<file path="src/rtl/regfile_wb_queue_pkg.sv">
// Shared types for the register-file write-back queue (optional forwarding: WB_FORWARD_EN).
// Entry layout {rd, data}; producers are ALU and load unit.
package regfile_wb_queue_pkg;

  localparam int DW_DEF = 32;
  localparam int AW_DEF = 5;

  typedef struct packed {
    logic [AW_DEF-1:0] rd;
    logic [DW_DEF-1:0] data;
  } wb_entry_t;

  typedef enum logic {SRC_ALU = 1'b0, SRC_LD = 1'b1} src_t;

  function automatic src_t src_other(input src_t s);
    return (s == SRC_ALU) ? SRC_LD : SRC_ALU;
  endfunction

endpackage

</file>
<file path="src/rtl/regfile_wb_queue_fifo.sv">
// In-order FIFO that also exposes every entry oldest-first for the forwarding CAM.
// Push visible at head the cycle after the edge; caller must not push when full or pop when empty.
module wb_fifo #(
  parameter  int W     = 37,
  parameter  int DEPTH = 4,
  localparam int PW    = $clog2(DEPTH),
  localparam int CW    = $clog2(DEPTH) + 1
) (
  input  logic             clk,
  input  logic             rst_n,
  input  logic             i_push,
  input  logic [W-1:0]     i_dat,
  input  logic             i_pop,
  output logic [W-1:0]     o_head,
  output logic [CW-1:0]    o_count,
  output logic             o_full,
  output logic             o_empty,
  output logic [W-1:0]     o_ent [DEPTH],
  output logic [DEPTH-1:0] o_vld
);

  logic [W-1:0]  r_mem [DEPTH];
  logic [PW-1:0] r_wr;
  logic [PW-1:0] r_rd;
  logic [CW-1:0] r_cnt;

  always_ff @(posedge clk or negedge rst_n) begin
    if (!rst_n) begin
      r_wr  <= '0;
      r_rd  <= '0;
      r_cnt <= '0;
    end else begin
      if (i_push) r_wr <= r_wr + 1'b1;
      if (i_pop)  r_rd <= r_rd + 1'b1;
      r_cnt <= r_cnt + CW'(i_push) - CW'(i_pop);
    end
  end

  always_ff @(posedge clk) begin
    if (i_push) r_mem[r_wr] <= i_dat;
  end

  assign o_head  = r_mem[r_rd];
  assign o_count = r_cnt;
  assign o_full  = (r_cnt == CW'(DEPTH));
  assign o_empty = (r_cnt == '0);

  // Index 0 is the head (oldest); higher indices are younger.
  always_comb begin
    for (int k = 0; k < DEPTH; k++) begin
      o_ent[k] = r_mem[r_rd + PW'(k)];
      o_vld[k] = (CW'(k) < r_cnt);
    end
  end

endmodule

</file>
<file path="src/rtl/regfile_wb_queue.sv">
// Write-back queue + operand read front end for a 2R1W regfile; WB_FORWARD_EN enables queue forwarding.
// Push-to-write 1 cycle min; readies drop only when full (round-robin on contention), wb_hold freezes drain.
module regfile_wb_queue
  import regfile_wb_queue_pkg::*;
#(
  parameter  int DW     = DW_DEF,
  parameter  int AW     = AW_DEF,
  parameter  int QDEPTH = 4,
  localparam int CW     = $clog2(QDEPTH) + 1
) (
  input  logic          clk,
  input  logic          rst_n,
  input  logic          alu_valid,
  output logic          alu_ready,
  input  logic [AW-1:0] alu_rd,
  input  logic [DW-1:0] alu_data,
  input  logic          ld_valid,
  output logic          ld_ready,
  input  logic [AW-1:0] ld_rd,
  input  logic [DW-1:0] ld_data,
  input  logic          wb_hold,
  input  logic [AW-1:0] rs1_addr,
  input  logic [AW-1:0] rs2_addr,
  output logic [DW-1:0] rs1_data,
  output logic [DW-1:0] rs2_data,
  output logic          rd_stall,
  output logic [CW-1:0] q_count,
  output logic          WE_Reg,
  output logic [AW-1:0] A3,
  output logic [DW-1:0] WD_Reg,
  output logic [AW-1:0] A1,
  output logic [AW-1:0] A2,
  input  logic [DW-1:0] RD1,
  input  logic [DW-1:0] RD2
);

  localparam int EW = AW + DW;

  src_t            r_rr;
  logic            w_full;
  logic            w_empty;
  logic            w_alu_fire;
  logic            w_ld_fire;
  logic            w_push;
  logic            w_pop;
  logic [AW-1:0]   w_push_rd;
  logic [DW-1:0]   w_push_data;
  logic [EW-1:0]   w_head;
  logic [EW-1:0]   w_ent [QDEPTH];
  logic [QDEPTH-1:0] w_vld;

  // A producer is granted whenever the other is idle, or on its round-robin turn.
  assign alu_ready   = (!ld_valid  || (r_rr == SRC_ALU)) && !w_full;
  assign ld_ready    = (!alu_valid || (r_rr == SRC_LD))  && !w_full;
  assign w_alu_fire  = alu_valid && alu_ready;
  assign w_ld_fire   = ld_valid  && ld_ready;
  assign w_push_rd   = w_alu_fire ? alu_rd   : ld_rd;
  assign w_push_data = w_alu_fire ? alu_data : ld_data;
  // Writes to x0 complete the handshake but are dropped.
  assign w_push      = (w_alu_fire || w_ld_fire) && (w_push_rd != '0);
  assign w_pop       = !w_empty && !wb_hold;

  always_ff @(posedge clk or negedge rst_n) begin
    if (!rst_n)                                 r_rr <= SRC_ALU;
    else if (alu_valid && ld_valid && !w_full)  r_rr <= src_other(r_rr);
  end

  wb_fifo #(.W(EW), .DEPTH(QDEPTH)) u_fifo (
    .clk     (clk),
    .rst_n   (rst_n),
    .i_push  (w_push),
    .i_dat   ({w_push_rd, w_push_data}),
    .i_pop   (w_pop),
    .o_head  (w_head),
    .o_count (q_count),
    .o_full  (w_full),
    .o_empty (w_empty),
    .o_ent   (w_ent),
    .o_vld   (w_vld)
  );

  assign WE_Reg = w_pop;
  assign A3     = w_pop ? w_head[EW-1 -: AW] : '0;
  assign WD_Reg = w_pop ? w_head[DW-1:0]     : '0;
  assign A1     = rs1_addr;
  assign A2     = rs2_addr;

`ifdef WB_FORWARD_EN
  logic [DW-1:0] w_fwd1;
  logic [DW-1:0] w_fwd2;

  // Scan oldest to youngest so the youngest match wins.
  always_comb begin
    w_fwd1 = RD1;
    w_fwd2 = RD2;
    for (int k = 0; k < QDEPTH; k++) begin
      if (w_vld[k] && (w_ent[k][EW-1 -: AW] == rs1_addr)) w_fwd1 = w_ent[k][DW-1:0];
      if (w_vld[k] && (w_ent[k][EW-1 -: AW] == rs2_addr)) w_fwd2 = w_ent[k][DW-1:0];
    end
  end

  assign rs1_data = (rs1_addr == '0) ? '0 : w_fwd1;
  assign rs2_data = (rs2_addr == '0) ? '0 : w_fwd2;
  assign rd_stall = 1'b0;
`else
  logic w_hit1;
  logic w_hit2;

  always_comb begin
    w_hit1 = 1'b0;
    w_hit2 = 1'b0;
    for (int k = 0; k < QDEPTH; k++) begin
      if (w_vld[k] && (w_ent[k][EW-1 -: AW] == rs1_addr)) w_hit1 = 1'b1;
      if (w_vld[k] && (w_ent[k][EW-1 -: AW] == rs2_addr)) w_hit2 = 1'b1;
    end
  end

  assign rs1_data = (rs1_addr == '0) ? '0 : RD1;
  assign rs2_data = (rs2_addr == '0) ? '0 : RD2;
  assign rd_stall = ((rs1_addr != '0) && w_hit1) || ((rs2_addr != '0) && w_hit2);
`endif

endmodule
</file>
<file path="config.mk">
export PLATFORM = asap7
export DESIGN_NAME = regfile_wb_queue
export DESIGN_NICKNAME = d
export VERILOG_FILES = /design/src/rtl/regfile_wb_queue_pkg.sv /design/src/rtl/regfile_wb_queue_fifo.sv /design/src/rtl/regfile_wb_queue.sv
export SDC_FILE = /design/constraint.sdc
export NUM_CORES = 1
export LEC_CHECK = 0
export BUFFER_PORTS_ARGS = -buffer_cell BUFx4_ASAP7_75t_R
export CORE_UTILIZATION = 40
export CORNER = TC
export CTS_BUF_LIST = BUFx4_ASAP7_75t_R BUFx8_ASAP7_75t_R
export DETAILED_ROUTE_END_ITERATION = 7
export MAX_ROUTING_LAYER = M5
export PLACE_DENSITY_LB_ADDON = 0.2
export SLEW_MARGIN = 20
export SYNTH_ARGS = -nofsm -noshare
export SYNTH_HDL_FRONTEND = slang
export SYNTH_SLANG_ARGS = --single-unit
</file>
<file path="constraint.sdc">
# times in ps, capacitances in fF
create_clock -name clk -period 460 [get_ports clk]
set_input_delay 46 -clock clk [delete_from_list [all_inputs] [get_ports clk]]
set_output_delay 46 -clock clk [all_outputs]
set_load 1 [all_outputs]
</file>
==> flow_metrics.tcl, run 1 <==
set metrics [dict create \
    drc 0 \
    pwr-share-clk_pct 9.8 \
    power_density_nw_per_um2 18500 \
    arrival_ps 413 \
    setup_tns_ps 0 \
    post_dp_cell_area_sq_um 164 \
    coreArea_sq_um 348 \
    combPwrFrac_pct 59.6 \
    synth_fa_ha_area_share_pct 0.145 \
    status "finished, final reports clean" \
    drive_above_1_share_pct 57.2 \
    fin_crit_ps 459 \
    critical_path_buf_inv_count 3 \
    synth_xor_area_share_pct 5.60 \
    ioPinCount 271 \
    yosys_most_used_dff "DFFHQNx1" \
    finalClockSkew_ps 4.81 \
    stdcell_area_sq_um 172 \
    cts-root-buf "BUFx4" \
    max_freq_mhz 2180 \
    wl_mm 3.14 \
    dp_hpwl_mm 2.15 \
    r2r_end "u_fifo.r_mem[0][36]" \
    cts_sinks 156 \
    yosys.area_share.simple_pct 25.7 \
    grt_pass1_vias 9441 \
    wl_per_cell_um 2.04 \
    path_max_fanout 7 \
    final_common_cell "BUFx4" \
    path_cells "BUFx6f, BUFx16f, AND2x2, AO21x2, XOR2x2, AND3x1, AOI21x1, OR4x1, AND4x1, OAI22x1, BUFx4f" \
    grt_pass1_wl_mm 4.88 \
    ff2ff_path_depth 8 \
    gp_congestion 0.604 \
    max-vdd-ir-drop_uv 4720 \
    power.switching_uw 1110 \
    crit_path_top_delay_cell "DFFASRHQNx1" \
    clock_latency_ps 79 \
    die_area_sq_um 430 \
    syn_area_sq_um 140 \
    hold_path.class "in2async" \
    cap_violations 0 \
    dr_total_vias 10300 \
    post-place-cells 1478 \
    intPower_uw 2070 \
    crit_required_ps 414 \
    firstDrtPassIters 3 \
    numPortBuffers 270 \
    cts_max_level 4 \
    slew_headroom_pct 29.4 \
    slew_violations 0 \
    r2r-start "u_fifo.o_count[1]" \
    viasPerCell 6.74 \
    grt_max_degree 75 \
    synth-compound-area-share_pct 26.0 \
    seq_area_frac_synth_pct 32.9 \
    area_growth_pct 22.6 \
    power.share.switching_pct 35.0 \
    critPathCaptureType "output port" \
    synth_warnings 1 \
    ys_seq_elements 156 \
    die_w_um 20.7 \
    initial_core_util_pct 40.3 \
    async_reset_ff_share_pct 5.13 \
    rsz0062_at_grt "yes" \
    synth_comb_area_leader "compound AO/OA/AOI/OAI gates" \
    die_h_um 20.7 \
    drt_iter0_drc 194 \
    slowest_delay_ps 61 \
    fin_util_pct 49.4 \
    std_cell_rows 69 \
    setup_viol 0 \
    overflow 0 \
    cts_made_buffers 17 \
    final_hold_viol_count 0 \
    yosysUniqueCellTypes 34 \
    critPathTopFamily "simple AND/OR/NAND/NOR gates" \
    leakagePower_uw 0.150 \
    nFillCells 1841 \
    pwr-share-seq_pct 30.6 \
    mostFrequentLayoutCells "BUFx4, NAND2x1, OA21x2, DFFHQNx1, AND2x2" \
    path_class "reg2out" \
    antenna_left 0 \
    num_antenna_cells 0 \
    final_nets 1537 \
    path_clk_slew_ps 17 \
    min_period_over_period_pct 99.7 \
    synth_area_per_cell_sq_um 0.123 \
    crit_path_start_kind "flip-flop" \
    grtUsageTotal_pct 11.3 \
    timing.hold.ws_ps 15.5 \
    clockBufferDepth 2 \
    worst_pin_slew_ps 226 \
    cts_tree "built" \
    finalNonFillerCells 1534 \
    synth_cells 1143 \
    r2r_slack_ps 12 \
]
[cell families after synthesis]
group / after synthesis
and+or+nand+nor: 407
xor gates and xnor gates: 49
adders and majority gates: 1
AOI/OAI and AO/OA: 350
DFF: 156
buffers and inverters: 179
other: 1
[worst min-delay path, cell delays in order]
cell and delay, ps:
BUFx2 13, BUFx2 16, BUFx4 21, BUFx2 29
[final cells by class]
class	instances	area [sq um]	share of cell area, %
multi-input cells	807	80.9	47.1
flip-flops and latches	156	46.2	26.9
repair buffers	312	32.3	18.8
clock buffers	26	4.11	2.39
well taps	138	4.02	2.34
inverters	81	3.65	2.12
clock inverters	6	0.423	0.246
tie cells	8	0.350	0.203
[state kept, by name, summed over array words and instances, names as in the netlist]
| name | cells |
|---|---|
| r_rr | 1 |
| u_fifo.r_rd | 2 |
| u_fifo.o_count | 3 |
| u_fifo.r_mem | 148 |
| u_fifo.r_wr | 2 |
[power groups by stage]
stage / combinational [uW] / clock (uW) / sequential (uW)
floorplan: 1620 / 0 / 971
global placement: 1810 / 0 / 989
detailed placement: 1810 / 0 / 988
CTS: 1900 / 318 / 975
global route: 1980 / 330 / 988
finish: 1890 / 313 / 974
[stage by stage]
stage,total power (uW),worst slack (ps)
finish,3180,1.33
global route,3300,-13.6
CTS,3190,-1.47
detailed placement,2800,49.2
global placement,2800,51.7
floorplan,2590,83.8
[routing by layer]
metal	track usage, %	vias up	routed length, um
M3	16.7	530	1400
M2	21.2	5496	1360
M1	-	4211	-
M5	2.15	0	94
M7	-	-	0
M6	-	0	0
M4	2.59	104	281
[Yosys cell counts, drive strengths merged (2+ instances only)]
cell,n,area share [%]
DFFASRHQN,8,2.2
OR4,6,0.44
OR2,3,0.19
AND3,6,0.46
OA211,67,5.6
NOR2,12,0.75
AO21,65,4.1
OAI21,6,0.50
AO221,2,0.21
OR3,10,0.63
XNOR2,32,3.7
XOR2,17,1.9
BUF,98,7.0
AO211,2,0.33
OA21,191,14
DFFHQN,148,31
AOI21,14,1.2
NAND2,226,14
AND2,134,8.4
OR5,7,0.58
AND4,2,0.15
INV,81,2.6
[worst max-delay path by stage]
| stage | startpoint | end | depth (start not counted) |
|---|---|---|---|
| 2_1_floorplan | u_fifo.o_count[1] | u_fifo.o_count[2] | 10 |
| 3_3_place_gp | u_fifo.r_rd[0] | rd_stall | 10 |
| 3_5_place_dp | u_fifo.r_rd[0] | rd_stall | 10 |
| 4_1_cts | u_fifo.r_rd[0] | rd_stall | 11 |
| 5_1_grt | u_fifo.r_rd[0] | rd_stall | 11 |
| 6_report | u_fifo.r_rd[0] | rd_stall | 11 |
[repair_timing]
| item | 4_1_cts | 5_1_grt |
|---|---|---|
| hold endpoints to repair | 8 | 0 |
| gates cloned | 7 | 0 |
| endpoints found under the setup margin | 1 | 8 |
| pin swaps | 16 | 3 |
| hold buffers | 3 | 0 |
| setup buffers | 14 | 1 |
| resized for setup | 29 | 1 |
Note: power is estimated with default switching activity, not from simulation.
==> run 2: changes to the inputs <==
--- a/config.mk
+++ b/config.mk
@@ -10,7 +10,6 @@
 export CORNER = TC
 export CTS_BUF_LIST = BUFx4_ASAP7_75t_R BUFx8_ASAP7_75t_R
 export DETAILED_ROUTE_END_ITERATION = 7
-export MAX_ROUTING_LAYER = M5
 export PLACE_DENSITY_LB_ADDON = 0.2
 export SLEW_MARGIN = 20
 export SYNTH_ARGS = -nofsm -noshare
==> run 2 against run 1 <==
Compared with the run above:
- die area is the same
- register-to-register slack gained 28 ps
- global-route usage shrank 2.6 points
- non-clock buffer count shrank 2
- clock skew grew 0.32 ps
- clock power shrank 3%
- count of clock-buffer cells in the layout grew 1
- largest power group unchanged
- setup slack gained 0.69 ps
- power shrank 0.41%
- first-iteration DRC count shrank 18%
- combinational power is essentially flat
- via count is essentially flat
==> flow_metrics.tcl, run 2 (synthesized netlist as in run 1, its figures left out) <==
set metrics [dict create \
    antenna_left 0 \
    fin_util_pct 49.3 \
    grt_max_degree 75 \
    critPathCaptureType "output port" \
    drc 0 \
    cts-root-buf "BUFx4" \
    top_register "u_fifo.r_mem" \
    dr_total_vias 10300 \
    clockBufferDepth 2 \
    cts_made_buffers 17 \
    gp_congestion 0.547 \
    drt_iter0_drc 159 \
    dpl_worst_slack_ps 48.7 \
    arrival_ps 412 \
    path_clk_slew_ps 17 \
    crit_path_top_delay_cell "DFFASRHQNx1" \
    max_freq_mhz 2180 \
    slew_headroom_pct 38.3 \
    slowest_delay_ps 60 \
    finalClockSkew_ps 5.13 \
    status "finished, final reports clean" \
    path_cells "BUFx6f, BUFx16f, AND2x2, AOI21x1, XOR2x2, OR3x1, OA21x2, OR5x1, AND4x1, OAI22x1, BUFx4f" \
    final_hold_viol_count 0 \
    grt_pass1_wl_mm 4.87 \
    cts_sinks 156 \
    ioPinCount 271 \
    cap_violations 0 \
    drive_above_1_share_pct 57.0 \
    die_area_sq_um 430 \
    num_antenna_cells 0 \
    leakagePower_uw 0.149 \
    firstDrtPassIters 4 \
    area_growth_pct 22.2 \
    dp_hpwl_mm 2.14 \
    clock_latency_ps 79 \
    fin_crit_ps 458 \
    setup_tns_ps 0 \
    hold_path.class "in2reg" \
    path_max_fanout 7 \
    power_density_nw_per_um2 18500 \
    ff2ff_path_depth 8 \
    die_h_um 20.7 \
    final_common_cell "BUFx4" \
    cts_tree "built" \
    rsz0062_at_grt "yes" \
    std_cell_rows 69 \
    grtUsageTotal_pct 8.72 \
    min_period_over_period_pct 99.6 \
    worst_pin_slew_ps 197 \
    viasPerCell 6.76 \
    grt_pass1_vias 9466 \
    die_w_um 20.7 \
    holdPathStages 3 \
    largest_reg_flops 148 \
    cts_max_level 4 \
    wl_per_cell_um 2.06 \
    crit_path_start_kind "flip-flop" \
    mostFrequentLayoutCells "BUFx4, NAND2x1, OA21x2, DFFHQNx1, AND2x2" \
    setup_viol 0 \
    max-vdd-ir-drop_uv 4730 \
    path_class "reg2out" \
    overflow 0 \
    setup_ws_ps 2.01 \
    initial_core_util_pct 40.3 \
    numPortBuffers 270 \
    coreArea_sq_um 348 \
    final_nets 1535 \
    slew_violations 0 \
    wl_mm 3.14 \
    crit_required_ps 414 \
]
[run 2: cell count changes in the layout (fill, tap and decap cells not counted)]
cell	delta
BUFx6f	+6
INVx5	-1
INVx2	-2
BUFx4	+2
INVx4	+1
BUFx8	-1
BUFx4f	+1
BUFx3	-7
INVx3	-2
BUFx12f	-2
NAND2x2	-1
NAND2x1	+1
[run 2: repair_timing]
item	in CTS	in global routing
setup buffers	9	3
gates resized for setup	25	4
hold buffers	3	0
gates cloned	7	0
endpoints found under the hold margin	8	0
endpoints found under the setup margin	1	8
pin swaps	7	19
[run 2: report_power, final]
group	switching, uW	internal [uW]
sequential	172	802
combinational	801	1090
clock	132	170
total	1110	2060
[run 2: worst paths after layout]
kind | from | to | slack, ps
min in group asynchronous | rst_n | u_fifo.o_count[0] | 17
min reg2reg | u_fifo.r_mem[3][16] | u_fifo.r_mem[3][16] | 65
max reg2reg | u_fifo.o_count[1] | u_fifo.r_mem[3][20] | 41
min | ld_valid | r_rr | 16
max in group asynchronous | rst_n | u_fifo.r_rd[0] | 421
max | u_fifo.r_rd[0] | rd_stall | 2
[run 2: worst max-delay path: cells and delay by family, from the launching register on]
family | cells | cell delay [ps]
xor+xnor | 1 | 33
buf+inv | 3 | 71
compound gates | 3 | 55
flops | 1 | 60
simple gates | 4 | 111
[run 2: cell type report]
cell class | instances | area, sq um
multi-input combinational | 807 | 80.9
tie | 8 | 0.350
clock buffer | 27 | 4.14
fill | 1842 | 177
timing repair buffer | 310 | 32.2
inverter | 81 | 3.66
tap | 138 | 4.02
clock inverter | 2 | 0.131
sequential | 156 | 46.2
[run 2: metrics by stage]
step	cells	cell area (sq um)	power, uW	hold slack, ps
floorplan	1150	141	2590	24.8
global placement	1478	164	2800	48.8
detailed placement	1478	164	2800	49.0
CTS	1526	171	3170	12.9
global route	1529	172	3290	10.4
finish	1529	172	3170	16.3
[run 2: metal layers]
metal / wire [um] / global-route usage [%] / part of all wire [%] / up-vias
M7: 0 / 0 / 0 / -
M6: 0 / 0 / 0 / 0
M5: 97 / 2.36 / 3.1 / 0
M4: 290 / 3.12 / 9.2 / 94
M3: 1400 / 16.6 / 45 / 519
M2: 1350 / 20.6 / 43 / 5522
M1: - / - / - / 4204
